This design was run with a modified .lib file in place of the original IHP SG13G2 PDK's. Gate delays, capacitances and power were changed (see the excerpt below), so these are not the results of the original IHP SG13G2. The PDK's .lef, .gds and wire RC files are unchanged.

`src/rtl/add_ctrl_pkg.sv`:
```
// Shared types and sizing helpers for the serial slice-adder sequencer.
package add_ctrl_pkg;

  localparam int DEF_WIDTH = 16;
  localparam int DEF_SLICE = 2;

  typedef enum logic [1:0] {
    IDLE = 2'd0,
    RUN  = 2'd1,
    DONE = 2'd2
  } state_e;

  function automatic int calc_steps(input int width, input int slice);
    return width / slice;
  endfunction

  // Index counter needs at least one bit even for a single-step configuration.
  function automatic int calc_idx_w(input int steps);
    return (steps > 1) ? $clog2(steps) : 1;
  endfunction

endpackage

```
`src/rtl/serial_add16_ctrl_if.sv`:
```
// Operand/result valid-ready bundle between producer, sequencer and consumer.
interface serial_add16_ctrl_if
  import add_ctrl_pkg::*;
#(
  parameter int WIDTH = DEF_WIDTH
);
  logic             in_valid;
  logic             in_ready;
  logic [WIDTH-1:0] a;
  logic [WIDTH-1:0] b;
  logic             cin;
  logic             out_valid;
  logic             out_ready;
  logic [WIDTH-1:0] sum;
  logic             cout;
  logic             busy;

  modport master (
    output in_valid, a, b, cin, out_ready,
    input  in_ready, out_valid, sum, cout, busy
  );

  modport slave (
    input  in_valid, a, b, cin, out_ready,
    output in_ready, out_valid, sum, cout, busy
  );
endinterface

```
`src/rtl/serial_add16_ctrl_slice_adder.sv`:
```
// Combinational SLICE-bit ripple slice; result is {carry_out, sum_bits}.
module slice_adder #(
  parameter int SLICE = 2
) (
  input  logic [SLICE-1:0] a,
  input  logic [SLICE-1:0] b,
  input  logic             c_in,
  output logic [SLICE:0]   res
);

  assign res = {1'b0, a} + {1'b0, b} + {{SLICE{1'b0}}, c_in};

endmodule

```
`src/rtl/serial_add16_ctrl.sv`:
```
// Serial adder sequencer: reuses one SLICE-bit adder per cycle, LSB slice first,
// with valid/ready handshakes on the operand and result sides.
module serial_add16_ctrl
  import add_ctrl_pkg::*;
#(
  parameter int WIDTH = DEF_WIDTH,
  parameter int SLICE = DEF_SLICE
) (
  input logic                clk,
  input logic                rst,
  serial_add16_ctrl_if.slave bus
);

  localparam int N     = calc_steps(WIDTH, SLICE);
  localparam int IDX_W = calc_idx_w(N);
  localparam logic [IDX_W-1:0] LAST_IDX = IDX_W'(N - 1);

  generate
    if ((WIDTH % SLICE) != 0) begin : g_bad_width
      $error("serial_add16_ctrl: WIDTH must be a multiple of SLICE");
    end
  endgenerate

  state_e                   state_r;
  state_e                   state_s;
  logic [WIDTH-1:0]         a_sh_r;
  logic [WIDTH-1:0]         b_sh_r;
  // Only the upper WIDTH-SLICE bits of the accumulator survive a step.
  logic [WIDTH-SLICE-1:0]   acc_r;
  logic [WIDTH-1:0]         acc_s;
  logic                     carry_r;
  logic [IDX_W-1:0]         idx_r;
  logic [WIDTH-1:0]         sum_r;
  logic                     cout_r;
  logic [SLICE:0]           slice_s;

  slice_adder #(.SLICE(SLICE)) u_slice (
    .a    (a_sh_r[SLICE-1:0]),
    .b    (b_sh_r[SLICE-1:0]),
    .c_in (carry_r),
    .res  (slice_s)
  );

  assign acc_s    = {slice_s[SLICE-1:0], acc_r};
  assign bus.sum  = sum_r;
  assign bus.cout = cout_r;

  // State register
  always_ff @(posedge clk) begin
    if (rst) begin
      state_r <= IDLE;
    end else begin
      state_r <= state_s;
    end
  end

  // Next-state logic
  always_comb begin
    state_s = state_r;
    case (state_r)
      IDLE:    if (bus.in_valid) state_s = RUN;  else state_s = IDLE;
      RUN:     if (idx_r == LAST_IDX) state_s = DONE; else state_s = RUN;
      DONE:    if (bus.out_ready) state_s = IDLE; else state_s = DONE;
      default: state_s = IDLE;
    endcase
  end

  // Handshake and status outputs decoded from the registered state only
  always_comb begin
    bus.in_ready  = 1'b0;
    bus.out_valid = 1'b0;
    bus.busy      = 1'b0;
    case (state_r)
      IDLE:    bus.in_ready = 1'b1;
      RUN:     bus.busy     = 1'b1;
      DONE: begin
        bus.out_valid = 1'b1;
        bus.busy      = 1'b1;
      end
      default: bus.in_ready = 1'b0;
    endcase
  end

  // Operand shift registers, accumulator, carry, step counter and result latch
  always_ff @(posedge clk) begin
    if (rst) begin
      a_sh_r  <= {WIDTH{1'b0}};
      b_sh_r  <= {WIDTH{1'b0}};
      acc_r   <= {(WIDTH-SLICE){1'b0}};
      carry_r <= 1'b0;
      idx_r   <= {IDX_W{1'b0}};
      sum_r   <= {WIDTH{1'b0}};
      cout_r  <= 1'b0;
    end else begin
      case (state_r)
        IDLE: begin
          if (bus.in_valid) begin
            a_sh_r  <= bus.a;
            b_sh_r  <= bus.b;
            carry_r <= bus.cin;
            idx_r   <= {IDX_W{1'b0}};
            acc_r   <= {(WIDTH-SLICE){1'b0}};
          end
        end
        RUN: begin
          a_sh_r  <= a_sh_r >> SLICE;
          b_sh_r  <= b_sh_r >> SLICE;
          acc_r   <= acc_s[WIDTH-1:SLICE];
          carry_r <= slice_s[SLICE];
          // Result is latched once so it stays put after the pop.
          if (idx_r == LAST_IDX) begin
            sum_r  <= acc_s;
            cout_r <= slice_s[SLICE];
          end else begin
            idx_r <= idx_r + IDX_W'(1);
          end
        end
        default: begin
          carry_r <= carry_r;
        end
      endcase
    end
  end

endmodule

```
`src/flat_wrapper.sv`:
```
// flat-port wrapper written by rule: the top's interface ports become plain ports
module serial_add16_ctrl_flat import add_ctrl_pkg::*;
#(
  parameter int WIDTH = DEF_WIDTH,
  parameter int SLICE = DEF_SLICE
)
  (clk, rst, bus_in_valid, bus_a, bus_b, bus_cin, bus_out_ready, bus_in_ready, bus_out_valid, bus_sum, bus_cout, bus_busy);
  serial_add16_ctrl_if #(.WIDTH(WIDTH)) bus_i ();
  input logic clk;
  input logic rst;
  input wire logic [$bits(bus_i.in_valid)-1:0] bus_in_valid;
  input wire logic [$bits(bus_i.a)-1:0] bus_a;
  input wire logic [$bits(bus_i.b)-1:0] bus_b;
  input wire logic [$bits(bus_i.cin)-1:0] bus_cin;
  input wire logic [$bits(bus_i.out_ready)-1:0] bus_out_ready;
  output wire logic [$bits(bus_i.in_ready)-1:0] bus_in_ready;
  output wire logic [$bits(bus_i.out_valid)-1:0] bus_out_valid;
  output wire logic [$bits(bus_i.sum)-1:0] bus_sum;
  output wire logic [$bits(bus_i.cout)-1:0] bus_cout;
  output wire logic [$bits(bus_i.busy)-1:0] bus_busy;
  assign bus_i.in_valid = bus_in_valid;
  assign bus_i.a = bus_a;
  assign bus_i.b = bus_b;
  assign bus_i.cin = bus_cin;
  assign bus_i.out_ready = bus_out_ready;
  assign bus_in_ready = bus_i.in_ready;
  assign bus_out_valid = bus_i.out_valid;
  assign bus_sum = bus_i.sum;
  assign bus_cout = bus_i.cout;
  assign bus_busy = bus_i.busy;
  serial_add16_ctrl #(.WIDTH(WIDTH), .SLICE(SLICE)) u_core (.clk(clk), .rst(rst), .bus(bus_i));
endmodule
```
`config.mk`:
```
export PLATFORM = ihp-sg13g2
export DESIGN_NAME = serial_add16_ctrl_flat
export DESIGN_NICKNAME = d
export VERILOG_FILES = /design/src/rtl/add_ctrl_pkg.sv /design/src/rtl/serial_add16_ctrl_if.sv /design/src/rtl/serial_add16_ctrl_slice_adder.sv /design/src/rtl/serial_add16_ctrl.sv /design/src/flat_wrapper.sv
export SDC_FILE = /design/constraint.sdc
export NUM_CORES = 1
export LEC_CHECK = 0
export ABC_AREA = 1
export BUFFER_PORTS_ARGS = -buffer_cell sg13g2_buf_4
export CORE_MARGIN = 20
export CORE_UTILIZATION = 50
export DETAILED_ROUTE_END_ITERATION = 16
export LIB_FILES = /design/modified/sg13g2_stdcell_typ_1p20V_25C.lib
export PLACE_DENSITY = 0.82
export REMOVE_ABC_BUFFERS = 1
export SLEW_MARGIN = 25
export SYNTH_ARGS = -nofsm -noshare
export SYNTH_HDL_FRONTEND = slang
export SYNTH_HIERARCHICAL = 1
export SYNTH_SLANG_ARGS = --single-unit
```
`constraint.sdc`:
```
create_clock -name clk -period 2.1 [get_ports clk]
set_clock_uncertainty 0.2 [all_clocks]
set_input_delay 0.315 -clock clk [delete_from_list [all_inputs] [get_ports clk]]
set_output_delay 0.315 -clock clk [all_outputs]
set_load 0.1 [all_outputs]
```
`ihp-sg13g2_excerpts/config.mk`:
```
# Excerpt of ihp-sg13g2/config.mk
# The design's config.mk overrides what is set with ?=.
export DONT_USE_CELLS += \
sg13g2_lgcp_1 \
sg13g2_sighold \
sg13g2_slgcp_1 \
sg13g2_dfrbp_2
export IO_PLACER_V ?= Metal2
export IO_PLACER_H ?= Metal3
export CORE_MARGIN ?= 17.5
export PLACE_DENSITY ?= 0.65
export MIN_ROUTING_LAYER    ?= Metal2
export MAX_ROUTING_LAYER    ?= Metal5
```
`ihp-sg13g2_excerpts/tech.lef`:
```
# Excerpt of ihp-sg13g2/lef/sg13g2_tech.lef
LAYER Metal2
  TYPE ROUTING ;
  DIRECTION VERTICAL ;
  PITCH 0.48 ;
  WIDTH 0.20 ;
END Metal2
LAYER Metal3
  TYPE ROUTING ;
  DIRECTION HORIZONTAL ;
  PITCH 0.42 ;
  WIDTH 0.20 ;
END Metal3
LAYER Metal4
  TYPE ROUTING ;
  DIRECTION VERTICAL ;
  PITCH 0.48 ;
  WIDTH 0.20 ;
END Metal4
LAYER Metal5
  TYPE ROUTING ;
  DIRECTION HORIZONTAL ;
  PITCH 0.42 ;
  WIDTH 0.20 ;
END Metal5
# Excerpt of ihp-sg13g2/lef/sg13g2_stdcell.lef
SITE CoreSite
  CLASS CORE ;
  SIZE 0.48 BY 3.78 ;
END CoreSite
```
`ihp-sg13g2_excerpts/setRC.tcl`:
```
# Excerpt of ihp-sg13g2/setRC.tcl
# Resistance in kohm and capacitance in pF, per um of wire. Final timing uses extracted values instead.
set_layer_rc -layer Metal2 -resistance 2.53519E-03 -capacitance 1.69121E-04
set_layer_rc -layer Metal3 -resistance 1.54329E-03 -capacitance 1.82832E-04
set_layer_rc -layer Metal4 -resistance 6.31424E-04 -capacitance 1.66454E-04
set_layer_rc -layer Metal5 -resistance 6.84051E-04 -capacitance 8.57431E-05
set_wire_rc -signal -resistance 2.07259E-03 -capacitance 1.73072E-04
set_wire_rc -clock -resistance 2.48603E-03 -capacitance 1.44812E-04
```
`ihp-sg13g2_excerpts/modified/cells.lib`:
```
/* Modified .lib (not the original IHP SG13G2 values) */
/* Excerpt of the modified library that the flow read. Cells: for some kinds of gate, the type with
   the most total area after synthesis (run 1). It also covers part of the worst setup path after
   layout (run 1). Delay tables are given for some arcs of that path, cut to the rows and columns
   near its slews and loads. The other tables are samples, cut to their first index points. Other
   cells, attributes and tables are omitted. */
/* /design/modified/sg13g2_stdcell_typ_1p20V_25C.lib (modified) */
library (sg13g2_stdcell_typ_1p20V_25C) {
  delay_model : table_lookup;
  capacitive_load_unit (1,pf);
  leakage_power_unit : "1pW";
  time_unit : "1ns";
  voltage_unit : "1V";
  input_threshold_pct_fall : 50;
  input_threshold_pct_rise : 50;
  nom_voltage : 1.2;
  output_threshold_pct_fall : 50;
  output_threshold_pct_rise : 50;
  slew_lower_threshold_pct_fall : 20;
  slew_lower_threshold_pct_rise : 20;
  slew_upper_threshold_pct_fall : 80;
  slew_upper_threshold_pct_rise : 80;
  power_lut_template (POWER_7x7ds1) {
    variable_1 : input_transition_time;
    variable_2 : total_output_net_capacitance;
  }
  lu_table_template (TIMING_DELAY_7x7ds1) {
    variable_1 : input_net_transition;
    variable_2 : total_output_net_capacitance;
  }
  power_lut_template (passive_POWER_7x1ds1) {
    variable_1 : input_transition_time;
  }
  cell (sg13g2_a21oi_1) {
    area : 9.072;
    cell_leakage_power : 120.201;
    pin (Y) {
      direction : "output";
      function : "!((A1*A2)+B1)";
      timing () {
        related_pin : "A1";
        timing_sense : negative_unate;
        timing_type : combinational;
        cell_rise (TIMING_DELAY_7x7ds1) {
          index_1 ("0.0186, 0.0966");
          index_2 ("0.001, 0.0234");
          values ( \
            "0.0614524, 0.234101", \
            "0.0951686, 0.276622" \
          );
        }
      }
      internal_power () {
        related_pin : "B1";
        rise_power (POWER_7x7ds1) {
          index_1 ("0.0186, 0.0966");
          index_2 ("0.001, 0.0234");
          values ( \
            "0.00266778, 0.00320006", \
            "0.00259707, 0.00290401" \
          );
        }
      }
    }
    pin (A1) {
      direction : "input";
      capacitance : 0.00271253;
    }
    pin (A2) {
      direction : "input";
      capacitance : 0.00274454;
    }
    pin (B1) {
      direction : "input";
      capacitance : 0.00259046;
    }
  }
  cell (sg13g2_buf_1) {
    area : 7.2576;
    cell_leakage_power : 81.6346;
    pin (X) {
      direction : "output";
      function : "A";
    }
    pin (A) {
      direction : "input";
      capacitance : 0.00217285;
    }
  }
  cell (sg13g2_buf_4) {
    area : 14.5152;
    pin (X) {
      direction : "output";
      function : "A";
      timing () {
        related_pin : "A";
        timing_sense : positive_unate;
        timing_type : combinational;
        cell_rise (TIMING_DELAY_7x7ds1) {
          index_1 ("0.0186, 0.0966, 0.174");
          index_2 ("0.0936, 0.156");
          values ( \
            "0.152331, 0.198114", \
            "0.196928, 0.242473", \
            "0.230187, 0.275556" \
          );
        }
      }
    }
    pin (A) {
      direction : "input";
      capacitance : 0.00355406;
    }
  }
  cell (sg13g2_dfrbpq_1) {
    area : 48.9888;
    cell_leakage_power : 408.413;
    pin (Q) {
      direction : "output";
      function : "IQ";
      timing () {
        related_pin : "CLK";
        timing_sense : non_unate;
        timing_type : rising_edge;
        cell_rise (TIMING_DELAY_7x7ds1) {
          index_1 ("0.0186, 0.0966");
          index_2 ("0.0234, 0.039");
          values ( \
            "0.312394, 0.37347", \
            "0.36618, 0.427419" \
          );
        }
      }
    }
    pin (CLK) {
      direction : "input";
      capacitance : 0.00252041;
      internal_power () {
        rise_power (passive_POWER_7x1ds1) {
          index_1 ("0.0186, 0.0966");
          values ( \
            "0.0156865, 0.0151379" \
          );
        }
      }
    }
    pin (D) {
      direction : "input";
      capacitance : 0.00129185;
    }
    pin (RESET_B) {
      direction : "input";
      capacitance : 0.00462886;
    }
    ff (IQ,IQN) {
      clear : "RESET_B'";
      clocked_on : "CLK";
      next_state : "D";
    }
  }
  cell (sg13g2_inv_1) {
    area : 5.4432;
    cell_leakage_power : 35.2818;
    pin (Y) {
      direction : "output";
      function : "!(A)";
    }
    pin (A) {
      direction : "input";
      capacitance : 0.0025807;
    }
  }
  cell (sg13g2_inv_4) {
    area : 10.8864;
    pin (Y) {
      direction : "output";
      function : "!(A)";
      timing () {
        related_pin : "A";
        timing_sense : negative_unate;
        timing_type : combinational;
        cell_fall (TIMING_DELAY_7x7ds1) {
          index_1 ("0.0966, 0.174, 0.3294");
          index_2 ("0.001, 0.0936, 0.156");
          values ( \
            "0.0559655, 0.205935, 0.27224", \
            "0.0698843, 0.265347, 0.343642", \
            "0.0872459, 0.354296, 0.455133" \
          );
        }
      }
    }
    pin (A) {
      direction : "input";
      capacitance : 0.010099;
    }
  }
  cell (sg13g2_nand2_1) {
    area : 7.2576;
    cell_leakage_power : 72.3086;
    pin (Y) {
      direction : "output";
      function : "!(A*B)";
    }
    pin (A) {
      direction : "input";
      capacitance : 0.0026262;
    }
    pin (B) {
      direction : "input";
      capacitance : 0.00271009;
    }
  }
  cell (sg13g2_nand2b_1) {
    area : 9.072;
    pin (Y) {
      direction : "output";
      function : "!(!A_N*B)";
      timing () {
        related_pin : "A_N";
        timing_sense : positive_unate;
        timing_type : combinational;
        cell_rise (TIMING_DELAY_7x7ds1) {
          index_1 ("0.0966, 0.174, 0.3294");
          index_2 ("0.001, 0.0234");
          values ( \
            "0.0939852, 0.166634", \
            "0.117123, 0.190435", \
            "0.149724, 0.225501" \
          );
        }
      }
    }
    pin (A_N) {
      direction : "input";
      capacitance : 0.00204038;
    }
    pin (B) {
      direction : "input";
      capacitance : 0.00275309;
    }
  }
  cell (sg13g2_nor2_1) {
    area : 7.2576;
    cell_leakage_power : 65.5096;
    pin (Y) {
      direction : "output";
      function : "!(A+B)";
      timing () {
        related_pin : "B";
        timing_sense : negative_unate;
        timing_type : combinational;
        cell_rise (TIMING_DELAY_7x7ds1) {
          index_1 ("0.0186, 0.0966");
          index_2 ("0.001, 0.0234");
          values ( \
            "0.0326082, 0.154453", \
            "0.0536528, 0.186933" \
          );
        }
      }
      internal_power () {
        related_pin : "B";
        rise_power (POWER_7x7ds1) {
          index_1 ("0.0186, 0.0966");
          index_2 ("0.001, 0.0234, 0.039");
          values ( \
            "0.00223291, 0.00265055, 0.00265306", \
            "0.00214952, 0.00239736, 0.00243286" \
          );
        }
      }
    }
    pin (A) {
      direction : "input";
      capacitance : 0.00291905;
    }
    pin (B) {
      direction : "input";
      capacitance : 0.0028023;
    }
  }
  cell (sg13g2_o21ai_1) {
    area : 9.072;
    cell_leakage_power : 139.304;
    pin (Y) {
      direction : "output";
      function : "!((A1+A2)*B1)";
      timing () {
        related_pin : "A1";
        timing_sense : negative_unate;
        timing_type : combinational;
        cell_rise (TIMING_DELAY_7x7ds1) {
          index_1 ("0.0186, 0.0966");
          index_2 ("0.001, 0.0234");
          values ( \
            "0.0862255, 0.288479", \
            "0.122999, 0.330281" \
          );
        }
      }
    }
    pin (A1) {
      direction : "input";
      capacitance : 0.00310183;
    }
    pin (A2) {
      direction : "input";
      capacitance : 0.00307335;
    }
    pin (B1) {
      direction : "input";
      capacitance : 0.00295286;
    }
  }
  cell (sg13g2_tiehi) {
    area : 7.2576;
    cell_leakage_power : 47.0335;
    pin (L_HI) {
      direction : "output";
      function : "1";
    }
  }
  cell (sg13g2_xor2_1) {
    area : 14.5152;
    cell_leakage_power : 142.309;
    pin (X) {
      direction : "output";
      function : "(A^B)";
      timing () {
        related_pin : "A";
        timing_sense : non_unate;
        timing_type : combinational;
        cell_rise (TIMING_DELAY_7x7ds1) {
          index_1 ("0.0186, 0.0966, 0.174");
          index_2 ("0.001, 0.0234, 0.039");
          values ( \
            "0.0863275, 0.28028, 0.413119", \
            "0.128389, 0.328937, 0.462208", \
            "0.15413, 0.369896, 0.504282" \
          );
        }
      }
    }
    pin (A) {
      direction : "input";
      capacitance : 0.00528565;
    }
    pin (B) {
      direction : "input";
      capacitance : 0.00472476;
    }
  }
}
```
# results with the modified .lib
# Cells and area after synthesis (run 1), for the excerpt's cell types

Cells by type:

| cell             | count | area of all instances (µm²) |
|---|---|---|
| dfrbpq_1         | 69    | 3380.2 |
| nor2_1           | 162   | 1175.7 |
| a21oi_1          | 24    | 217.7 |
| buf_1            | 13    | 94.3 |
| inv_1            | 11    | 59.9 |
| buf_4            | 4     | 58.1 |
| nand2_1          | 8     | 58.1 |
| o21ai_1          | 4     | 36.3 |
| inv_4            | 2     | 21.8 |
| xor2_1           | 1     | 14.5 |
| nand2b_1         | 1     | 9.1 |
| tiehi            | 1     | 7.3 |
| other types (10) | 130   | 1273.7 |
| total            | 430   | 6406.6 |

# Worst setup path after layout (run 1), arc by arc

Loads are pin plus wire capacitance. Wire resistance can move a delay away from a plain table lookup.

Kind: flip-flop to output port
Clock arrival at the launching flip-flop: 0.3435 ns

Arc by arc:

| cell     | pins   | edges      | wire delay to the input (ns) | slew at the input (ns) | load capacitance (pF) | cell delay (ns) |
|---|---|---|---|---|---|---|
| dfrbpq_1 | CLK->Q | rise->rise | 0.0000                       | 0.0331                 | 0.0276                | 0.3387 |
| inv_4    | A->Y   | rise->fall | 0.0004                       | 0.1661                 | 0.0127                | 0.0926 |
| nor2_1   | B->Y   | fall->rise | 0.0000                       | 0.0657                 | 0.0110                | 0.1025 |
| nand2b_1 | A_N->Y | rise->rise | 0.0001                       | 0.1018                 | 0.0042                | 0.1059 |
| buf_4    | A->X   | rise->rise | 0.0000                       | 0.0603                 | 0.1029                | 0.1821 |

Arrival time: 1.1673 ns
Required time: 1.5850 ns
Setup slack: 0.4177 ns

# results with the modified .lib
==> reports/summary.json, run 1 <==
{
  "run_status": {"value": "finished with violations"},
  "failed_checks": {"value": "fanout limit"},
  "fp.dieH": {"value": 153, "unit": "um"},
  "critical_path.max_fanout": {"value": 4},
  "cts_buf_count": {"value": 17},
  "layout_setup_ws": {"value": 0.418, "unit": "ns"},
  "synth-seq-cells": {"value": 69},
  "slew_violations": {"value": 0},
  "routed-via-count": {"value": 3054},
  "netlist_instances": {"value": 430},
  "worstPathCellList": {"value": "inv_4, nor2_1, nand2b_1, buf_4"},
  "ioPinCount": {"value": 57},
  "area_of_the_mapped_netlist": {"value": 0.00641, "unit": "mm^2"},
  "drc": {"value": 0},
  "setup.worst_path.end_class": {"value": "output port"},
  "unrepaired_setup_endpoints_after_global_routing": {"value": "false"},
  "critical_path_arrival": {"value": 1.17, "unit": "ns"},
  "grt_first_pass_wirelength": {"value": 18700, "unit": "um"},
  "cts_max_level": {"value": 4},
  "antenna_cells": {"value": 0},
  "finalCritPeriodShare": {"value": 0.801},
  "timing.reg2reg.worst_path_depth": {"value": 8},
  "timing.hold.worst_path_depth": {"value": 3},
  "detail-route-antenna-nets": {"value": 0},
  "floorplan.die_area": {"value": 0.0235, "unit": "mm^2"},
  "antenna_found_initial": {"value": 0},
  "period_needed": {"value": 1.68, "unit": "ns"},
  "max-clock-path-buffers": {"value": 2},
  "placeableCoreArea": {"value": 0.0124, "unit": "mm^2"},
  "power.density_cell_area": {"value": 487, "unit": "mW/mm^2"},
  "postCtsSetupBuffers": {"value": 0},
  "wl_per_cell": {"value": 19.3, "unit": "um"},
  "post_route_standard_cell_area_excluding_fillers": {"value": 0.00827, "unit": "mm^2"},
  "reg2reg_setup_slack": {"value": 0.52, "unit": "ns"},
  "tritoncts": {"value": "done"},
  "final-hold-violation-count": {"value": 0},
  "pre_cts_slack": {"value": 0.530, "unit": "ns"},
  "fmax": {"value": 594, "unit": "MHz"},
  "final_core_util": {"value": 0.669},
  "port-buffer-count": {"value": 56},
  "cp.required": {"value": 1.58, "unit": "ns"},
  "floorplan.tapcells": {"value": 0},
  "grt_max_degree": {"value": 17},
  "slew-limit-headroom": {"value": 0.880},
  "cts.sinks": {"value": 69},
  "place.detailed.hpwl": {"value": 9040, "unit": "um"},
  "worst_hold_path_type": {"value": "in -> reg"},
  "start_kind": {"value": "flip-flop"},
  "final_setup_violation_count": {"value": 0},
  "place.detailed.instances": {"value": 568},
  "pins_over_their_fanout_limit": {"value": 1},
  "drt-vias-per-instance": {"value": 5.09},
  "crit-reg2reg-launch": {"value": "u_core/state_r[1]"},
  "worst_hold_startpoint": {"value": "bus_a[12]"},
  "placed_cell_area": {"value": 0.00776, "unit": "mm^2"},
  "finalNetCount": {"value": 628},
  "finalWirelength": {"value": 11600, "unit": "um"},
  "cpMaxStageDelayCell": {"value": "dfrbpq_1"},
  "leftover_overflow_at_the_end_of_global_routing": {"value": 0},
  "hold_path_end": {"value": "u_core/a_sh_r[12]"},
  "max-cap-violations": {"value": 0},
  "power.static_leakage": {"value": 241, "unit": "nW"},
  "post_synth_num_cell_types": {"value": 22},
  "initial_core_util": {"value": 0.518},
  "drive_gt1_frac": {"value": 0.153},
  "syn2layout_area_growth": {"value": 29.1, "unit": "%"},
  "layout.cells.non_filler": {"value": 600},
  "detailedRoute.firstPassIterationCount": {"value": 4},
  "cts_root_buf": {"value": "buf_4"},
  "globalplace.congestion": {"value": 0.502},
  "post_synth.cell_area_avg": {"value": 14.9, "unit": "um^2"},
  "drt_iter0_markers": {"value": 183},
  "critical_path_class": {"value": "reg -> out"},
  "track_usage": {"value": 0.0690},
  "worst_setup_hold_path_clk_slew": {"value": 0.03, "unit": "ns"},
  "timing.rr.end": {"value": "u_core/b_sh_r[10]"},
  "die-width": {"value": 153, "unit": "um"},
  "first_global_vias": {"value": 3146},
  "crit_path_max_incr_delay": {"value": 0.34, "unit": "ns"},
  "yosysSeqAreaShare": {"value": 0.528},
  "ir_worst_vdd": {"value": 0.00501, "unit": "V"},
  "ys.warnings.count": {"value": 5},
  "finalPower": {"value": 0.00403, "unit": "W"},
  "layout.cells.most_common_list": {"value": "162 x nor2_1, 69 x dfrbpq_1, 69 x tiehi"},
  "row_count": {"value": 29},
  "worst-slew-pin-transition": {"value": 0.302, "unit": "ns"},
  "worstSkewPairLatency": {"value": 0.35, "unit": "ns"},
  "layout.cells.most_common": {"value": "nor2_1"}
}
-- per-layer routing --
layer | wire [um] | vias to the layer above | global-route usage
Metal1 | - | 1687 | -
Metal2 | 6520 | 1318 | 0.183
Metal3 | 4750 | 47 | 0.101
Metal4 | 325 | 2 | 0.00273
Metal5 | 2 | - | 0
-- cell type report --
class,instances,area (um^2)
multi-input combinational,319,2670
sequential,69,3380
timing repair buffer,100,1170
inverter,15,96.2
tie,69,501
clock inverter,11,59.9
clock buffer,17,392
fill,629,4090
-- metrics by stage --
stage / setup TNS [ns] / hold WS (ns)
after floorplan: -2.71 / 0.183
after CTS: 0 / 0.0000230
after global routing: 0 / 0.00393
after global placement: 0 / 0.179
final: 0 / 0.0130
after detailed placement: 0 / 0.182
-- flip-flops by register name, indices dropped and copies added, names as in the netlist --
register,cells
u_core/carry_r,1
u_core/a_sh_r,16
u_core/b_sh_r,16
u_core/bus.sum,16
u_core/bus.cout,1
u_core/state_r,2
u_core/acc_r,14
u_core/idx_r,3
-- power breakdown --
part           internal (W)  switching, W
Clock              0.000754      0.000346
Sequential          0.00262     0.0000189
Combinational      0.000138      0.000151
-- cells by family (layout without fill, tap and decap cells) --
| family | Yosys count | in the layout | synth area share |
|---|---|---|---|
| AO/OA/AOI/OAI | 28 | 28 | 0.0396 |
| XOR/XNOR | 1 | 1 | 0.00227 |
| buffers and inverters | 41 | 143 | 0.0538 |
| flip-flops | 69 | 69 | 0.528 |
| other | 1 | 69 | 0.00113 |
| AND/OR/NAND/NOR | 290 | 290 | 0.376 |
-- what timing repair did --
action                    in CTS  in global routing
hold buffers                   4                  0
resized for setup              0                  0
hold endpoints to repair       5                  0
-- worst max path at each step --
stage                           start           endpoint  slack [ns]  cells after the start
floorplan                bus_in_valid   u_core/a_sh_r[0]        -0.1                      6
global placement    u_core/state_r[1]  u_core/b_sh_r[10]        0.54                      8
detailed placement  u_core/state_r[0]  u_core/b_sh_r[10]        0.53                      8
CTS                 u_core/state_r[1]           bus_busy        0.40                      4
global route        u_core/state_r[1]           bus_busy        0.30                      4
finish              u_core/state_r[1]           bus_busy        0.42                      4
-- synth_stat cells --
cell type | count | area [um^2]
dfrbpq_1 | 69 | 3380
o21ai_1 | 4 | 36.3
inv_1 | 11 | 59.9
buf_1 | 13 | 94.3
nand2_2 | 2 | 21.8
nand2b_1 | 1 | 9.07
nand3b_1 | 1 | 12.7
nor2_2 | 2 | 21.8
a21oi_1 | 24 | 218
nor2b_1 | 51 | 463
buf_2 | 8 | 72.6
nor3_2 | 10 | 163
nor3_1 | 52 | 472
nand2_1 | 8 | 58.1
inv_2 | 2 | 14.5
xor2_1 | 1 | 14.5
tiehi | 1 | 7.26
inv_4 | 2 | 21.8
nor2_1 | 162 | 1180
buf_4 | 4 | 58.1
buf_8 | 1 | 23.6
nand3_1 | 1 | 9.07
-- critical path, delay by kind of cell, from the launching register on --
kind          cells  cell delay, ns
simple gates      2            0.21
buf+inv           2            0.27
flops             1            0.34
No activity file was read; power rests on OpenSTA's default activity.
==> inputs of run 2 (changes only) <==
- PLACE_DENSITY: 0.82 -> 0.85
- clock period: 2.1 -> 1.4 ns (I/O delays scaled with it)
# results with the modified .lib
==> run 2 against run 1 <==
Effect of this change: the run ends with fanout limit, setup timing unresolved; power grew 54%; hold slack gained 0.023 ns; routed wire length grew 8.4%; non-clock buffer count grew 45; register-to-register slack lost 0.51 ns; sequential power grew 50%; critical endpoint unchanged; highest routed layer is now Metal4.
==> reports/summary.json, run 2 (synthesis gave the netlist of run 1 again) <==
{
  "start_kind": {"value": "flip-flop"},
  "worstSkewPairLatency": {"value": 0.34, "unit": "ns"},
  "slew-limit-headroom": {"value": 0.923},
  "seq_power_share": {"value": 0.639},
  "fp.dieH": {"value": 153, "unit": "um"},
  "post_route_standard_cell_area_excluding_fillers": {"value": 0.00917, "unit": "mm^2"},
  "detailedRoute.firstPassIterationCount": {"value": 4},
  "power.share.combinational": {"value": 0.094},
  "ioPinCount": {"value": 57},
  "routed-via-count": {"value": 3272},
  "place.detailed.hpwl": {"value": 9250, "unit": "um"},
  "drt_iter0_markers": {"value": 146},
  "first_global_vias": {"value": 3326},
  "worst-slew-pin-transition": {"value": 0.193, "unit": "ns"},
  "pins_over_their_fanout_limit": {"value": 1},
  "worst_setup_hold_path_clk_slew": {"value": 0.03, "unit": "ns"},
  "max-clock-path-buffers": {"value": 2},
  "max-cap-violations": {"value": 0},
  "placed_cell_area": {"value": 0.00802, "unit": "mm^2"},
  "track_usage": {"value": 0.0754},
  "metal4_length": {"value": 354, "unit": "um"},
  "grt_max_degree": {"value": 17},
  "layout.cells.most_common": {"value": "nor2_1"},
  "syn2layout_area_growth": {"value": 43.1, "unit": "%"},
  "layout.cells.most_common_list": {"value": "161 x nor2_1, 69 x tiehi, 67 x dfrbpq_1"},
  "detail_route.wirelength.metal2": {"value": 7280, "unit": "um"},
  "p_sw": {"value": 0.000802, "unit": "W"},
  "cts_buf_count": {"value": 17},
  "final_setup_violation_count": {"value": 2},
  "failed_checks": {"value": "fanout limit, setup timing"},
  "cts_max_level": {"value": 4},
  "setup_tns": {"value": -0.0523, "unit": "ns"},
  "finalCritPeriodShare": {"value": 1.03},
  "globalplace.congestion": {"value": 0.507},
  "period_needed": {"value": 1.44, "unit": "ns"},
  "cpMaxStageDelayCell": {"value": "dfrbpq_2"},
  "critical_path_arrival": {"value": 1.03, "unit": "ns"},
  "initial_core_util": {"value": 0.518},
  "drc": {"value": 0},
  "fmax": {"value": 693, "unit": "MHz"},
  "ir_worst_vdd": {"value": 0.00705, "unit": "V"},
  "path_buf_inv": {"value": 2},
  "crit_path_max_incr_delay": {"value": 0.28, "unit": "ns"},
  "unrepaired_setup_endpoints_after_global_routing": {"value": "true"},
  "critical_path.top_delay_family": {"value": "flip-flops"},
  "layout_setup_ws": {"value": -0.0433, "unit": "ns"},
  "power.static_leakage": {"value": 214, "unit": "nW"},
  "leftover_overflow_at_the_end_of_global_routing": {"value": 0},
  "critical_path.max_fanout": {"value": 3},
  "cts_root_buf": {"value": "buf_4"},
  "power.density_cell_area": {"value": 676, "unit": "mW/mm^2"},
  "row_count": {"value": 29},
  "worst_hold_path_type": {"value": "in -> reg"},
  "net_switching_share_of_the_total_power": {"value": 0.129},
  "power.share.clock": {"value": 0.267},
  "critical_path_class": {"value": "reg -> out"},
  "metal3RoutedLength": {"value": 4930, "unit": "um"},
  "grt_first_pass_wirelength": {"value": 20400, "unit": "um"},
  "floorplan.tapcells": {"value": 0},
  "finalNetCount": {"value": 673},
  "port-buffer-count": {"value": 56},
  "finalWirelength": {"value": 12600, "unit": "um"},
  "setup.worst_path.end_class": {"value": "output port"},
  "tritoncts": {"value": "done"},
  "floorplan.die_area": {"value": 0.0235, "unit": "mm^2"},
  "drt-vias-per-instance": {"value": 5.07},
  "worstPathCellList": {"value": "inv_4, nor2_2, nand2b_2, buf_8"},
  "cts.sinks": {"value": 69},
  "final_core_util": {"value": 0.741},
  "slew_violations": {"value": 0},
  "run_status": {"value": "finished with violations"},
  "antenna_cells": {"value": 0},
  "power_report.internal_total": {"value": 0.00540, "unit": "W"},
  "die-width": {"value": 153, "unit": "um"},
  "drive_gt1_frac": {"value": 0.198},
  "final-hold-violation-count": {"value": 0},
  "detail-route-antenna-nets": {"value": 0},
  "placeableCoreArea": {"value": 0.0124, "unit": "mm^2"},
  "antenna_found_initial": {"value": 0},
  "cp.required": {"value": 0.99, "unit": "ns"},
  "wl_per_cell": {"value": 19.5, "unit": "um"}
}
run 2: changes by cell type in the layout (fill, tap and decap cells not counted), sizes merged:
cell | previous run | this run
dlygate4sd3 | 4 | 35
buf | 113 | 127
run 2: per-stage QoR:
step	total power, W	std cells	setup WS, ns	hold WS, ns
3_3_place_gp	0.00447	577	0.0679	0.178
4_1_cts	0.00622	642	-0.0487	0.0506
2_1_floorplan	0.00423	472	-0.792	0.0782
6_report	0.00620	645	-0.0433	0.0358
3_5_place_dp	0.00448	577	0.00560	0.179
5_1_grt	0.00637	645	-0.114	0.0413
run 2: path summary, 6_finish.rpt:
| path | endpoint | from | cells after the start | slack [ns] |
|---|---|---|---|---|
| worst max register to register | u_core/acc_r[1] | u_core/state_r[1] | 7 | 0.01 |
| worst min register to register | u_core/bus.sum[3] | u_core/bus.sum[3] | 2 | 0.19 |
| worst min-delay path | u_core/a_sh_r[11] | bus_in_valid | 5 | 0.04 |
| worst max-delay path | bus_busy | u_core/state_r[1] | 4 | -0.04 |
run 2: routing by layer:
layer	track usage	share of wire	vias to the layer above
Metal1	-	-	1772
Metal3	0.107	0.39	75
Metal2	0.208	0.58	1425
Metal4	0	0.028	0
Metal5	0	0	-
run 2: layout make-up:
cell class	instances	area, um^2
multi-input cells	319	2710
repair buffers	145	2020
flip-flops and latches	69	3380
tie cells	69	501
fillers	556	3200
clock inverters	11	59.9
inverters	15	102
clock buffers	17	392
run 2: tightest hold or removal path: cells and delay by family:
family | cells | cell delay, ns
buf+inv | 2 | 0.14
compound gates | 1 | 0.07
simple gates | 2 | 0.10
run 2: power by group through the flow:
stage               combinational (W)  sequential, W  clock (W)
CTS                          0.000570        0.00396    0.00169
global route                 0.000635        0.00396    0.00177
detailed placement           0.000484        0.00400          0
finish                       0.000585        0.00396    0.00165
floorplan                    0.000243        0.00399          0
global placement             0.000474        0.00399          0
run 2: repair_timing:
| item | in CTS | in global routing |
|---|---|---|
| gates resized for setup | 5 | 15 |
| pin swaps | 0 | 1 |
| setup buffers | 2 | 3 |
| setup endpoints to repair | 16 | 63 |
| hold buffers | 35 | 0 |
| endpoints found under the hold margin | 42 | 0 |
==> inputs of run 3 (changes only) <==
- GPL_TIMING_DRIVEN: default -> 0
- PLACE_DENSITY: 0.85 -> 0.82
- clock period: 1.4 -> 1.44 ns (I/O delays scaled with it)
# results with the modified .lib
==> run 3 against run 2 <==
Effect of this change: the flow still finishes with violations (fanout limit, setup timing); cell area barely moved; routed wire length rose by 2.1%; sequential cell count did not move.
==> reports/summary.json, run 3 (synthesis gave the netlist of run 1 again) <==
{
  "run_status": {"value": "finished with violations"},
  "failed_checks": {"value": "fanout limit, setup timing"},
  "cts_root_buf": {"value": "buf_4"},
  "floorplan.die_area": {"value": 0.0235, "unit": "mm^2"},
  "worst_setup_path_startpoint": {"value": "u_core/state_r[1]"},
  "leftover_overflow_at_the_end_of_global_routing": {"value": 0},
  "cts_max_level": {"value": 4},
  "floorplan.tapcells": {"value": 0},
  "finalCritPeriodShare": {"value": 1.06},
  "first_global_vias": {"value": 3302},
  "net_switching_share_of_the_total_power": {"value": 0.131},
  "antenna_found_initial": {"value": 0},
  "setup.worst_path.end_class": {"value": "output port"},
  "place.detailed.instances": {"value": 570},
  "power.static_leakage": {"value": 210, "unit": "nW"},
  "fmax": {"value": 656, "unit": "MHz"},
  "detail_route.wirelength.metal2": {"value": 7460, "unit": "um"},
  "detailedRoute.firstPassIterationCount": {"value": 4},
  "final-hold-violation-count": {"value": 0},
  "max-cap-violations": {"value": 0},
  "initial_core_util": {"value": 0.518},
  "slew_violations": {"value": 0},
  "hold_ws": {"value": 0.193, "unit": "ns"},
  "critical_path_arrival": {"value": 1.11, "unit": "ns"},
  "power.share.combinational": {"value": 0.094},
  "tritoncts": {"value": "done"},
  "syn2layout_area_growth": {"value": 43.2, "unit": "%"},
  "cts.sinks": {"value": 69},
  "power.share.clock": {"value": 0.268},
  "ioPinCount": {"value": 57},
  "drt_iter0_markers": {"value": 125},
  "drt-vias-per-instance": {"value": 4.96},
  "period_needed": {"value": 1.53, "unit": "ns"},
  "wl_per_cell": {"value": 19.8, "unit": "um"},
  "placeableCoreArea": {"value": 0.0124, "unit": "mm^2"},
  "worst_hold_path_type": {"value": "reg -> reg"},
  "metal4_length": {"value": 170, "unit": "um"},
  "final_setup_violation_count": {"value": 5},
  "finalWirelength": {"value": 12800, "unit": "um"},
  "routed-via-count": {"value": 3209},
  "start_kind": {"value": "flip-flop"},
  "worst_setup_hold_path_clk_slew": {"value": 0.04, "unit": "ns"},
  "row_count": {"value": 29},
  "metal3RoutedLength": {"value": 5200, "unit": "um"},
  "antenna_cells": {"value": 0},
  "worst_hold_startpoint": {"value": "u_core/bus.sum[0]"},
  "track_usage": {"value": 0.0748},
  "ir_worst_vdd": {"value": 0.00703, "unit": "V"},
  "grt_max_degree": {"value": 17},
  "layout_setup_ws": {"value": -0.0854, "unit": "ns"},
  "grt_first_pass_wirelength": {"value": 20200, "unit": "um"},
  "layout.cells.most_common_list": {"value": "159 x nor2_1, 69 x tiehi, 66 x dfrbpq_1"},
  "p_sw": {"value": 0.000793, "unit": "W"},
  "globalplace.congestion": {"value": 0.506},
  "power.density_cell_area": {"value": 658, "unit": "mW/mm^2"},
  "max-clock-path-buffers": {"value": 2},
  "pins_over_their_fanout_limit": {"value": 1},
  "cts_buf_count": {"value": 17},
  "port-buffer-count": {"value": 56},
  "place.detailed.hpwl": {"value": 9180, "unit": "um"},
  "worst-slew-pin-transition": {"value": 0.209, "unit": "ns"},
  "die-width": {"value": 153, "unit": "um"},
  "crit-reg2reg-launch": {"value": "u_core/state_r[0]"},
  "layout.cells.non_filler": {"value": 647},
  "slew-limit-headroom": {"value": 0.917},
  "worstSkewPairLatency": {"value": 0.35, "unit": "ns"},
  "critical_path.max_fanout": {"value": 4},
  "pre_cts_slack": {"value": -0.438, "unit": "ns"},
  "fp.dieH": {"value": 153, "unit": "um"},
  "drc": {"value": 0},
  "finalNetCount": {"value": 675},
  "cp.required": {"value": 1.02, "unit": "ns"},
  "detail-route-antenna-nets": {"value": 0},
  "power_report.internal_total": {"value": 0.00525, "unit": "W"},
  "layout.cells.most_common": {"value": "nor2_1"},
  "drive_gt1_frac": {"value": 0.199},
  "critical_path_class": {"value": "reg -> out"},
  "seq_power_share": {"value": 0.638},
  "unrepaired_setup_endpoints_after_global_routing": {"value": "true"}
}
run 3: cell type report:
| class | instances | area [um^2] |
|---|---|---|
| clock buffers | 17 | 392 |
| clock inverters | 11 | 59.9 |
| flip-flops and latches | 69 | 3390 |
| repair buffers | 147 | 2020 |
| tie cells | 69 | 501 |
| multi-input cells | 319 | 2710 |
| fillers | 573 | 3190 |
| inverters | 15 | 99.8 |
run 3: critical path, cell delays in order, from the launching register on:
cell and delay, ns:
dfrbpq_2 0.29, inv_4 0.06, nand2_2 0.05, buf_8 0.09
buf_16 0.06, nand2b_1 0.08, buf_8 0.13
run 3: routing by layer:
layer,up-vias,global-route usage,share of wire
Metal1,1775,-,-
Metal2,1389,0.200,0.58
Metal3,45,0.110,0.41
Metal4,0,0.000780,0.013
Metal5,-,0,0
run 3: per-stage QoR:
step                      power [W]  TNS, ns  utilization  cell area (um^2)
after floorplan             0.00412   -30.76            -              6650
after global placement      0.00426   -75.89        0.604              7460
after detailed placement    0.00430   -13.18        0.628              7770
after CTS                   0.00602   -0.750        0.730              9030
after global routing        0.00620    -2.21        0.742              9180
final                       0.00604   -0.154        0.742              9180
run 3: path summary, 6_finish.rpt:
| check | slack (ns) | endpoint | cells past startpoint |
|---|---|---|---|
| setup / recovery | -0.09 | bus_busy | 6 |
| hold / removal | 0.19 | u_core/bus.sum[0] | 2 |
| hold reg to reg | 0.19 | u_core/bus.sum[0] | 2 |
| setup reg to reg | -0.02 | u_core/b_sh_r[3] | 8 |
run 3: what timing repair did:
item	in CTS	in global routing
pin swaps	2	2
hold buffers	36	0
resized for setup	40	20
endpoints found under the setup margin	69	68
hold endpoints to repair	34	0
setup buffers	9	8
run 3: power groups by stage:
stage / registers [W] / logic, W / clock network [W]
2_1_floorplan: 0.00388 / 0.000236 / 0
4_1_cts: 0.00385 / 0.000533 / 0.00164
3_5_place_dp: 0.00389 / 0.000414 / 0
3_3_place_gp: 0.00388 / 0.000372 / 0
6_report: 0.00385 / 0.000570 / 0.00162
5_1_grt: 0.00385 / 0.000618 / 0.00172
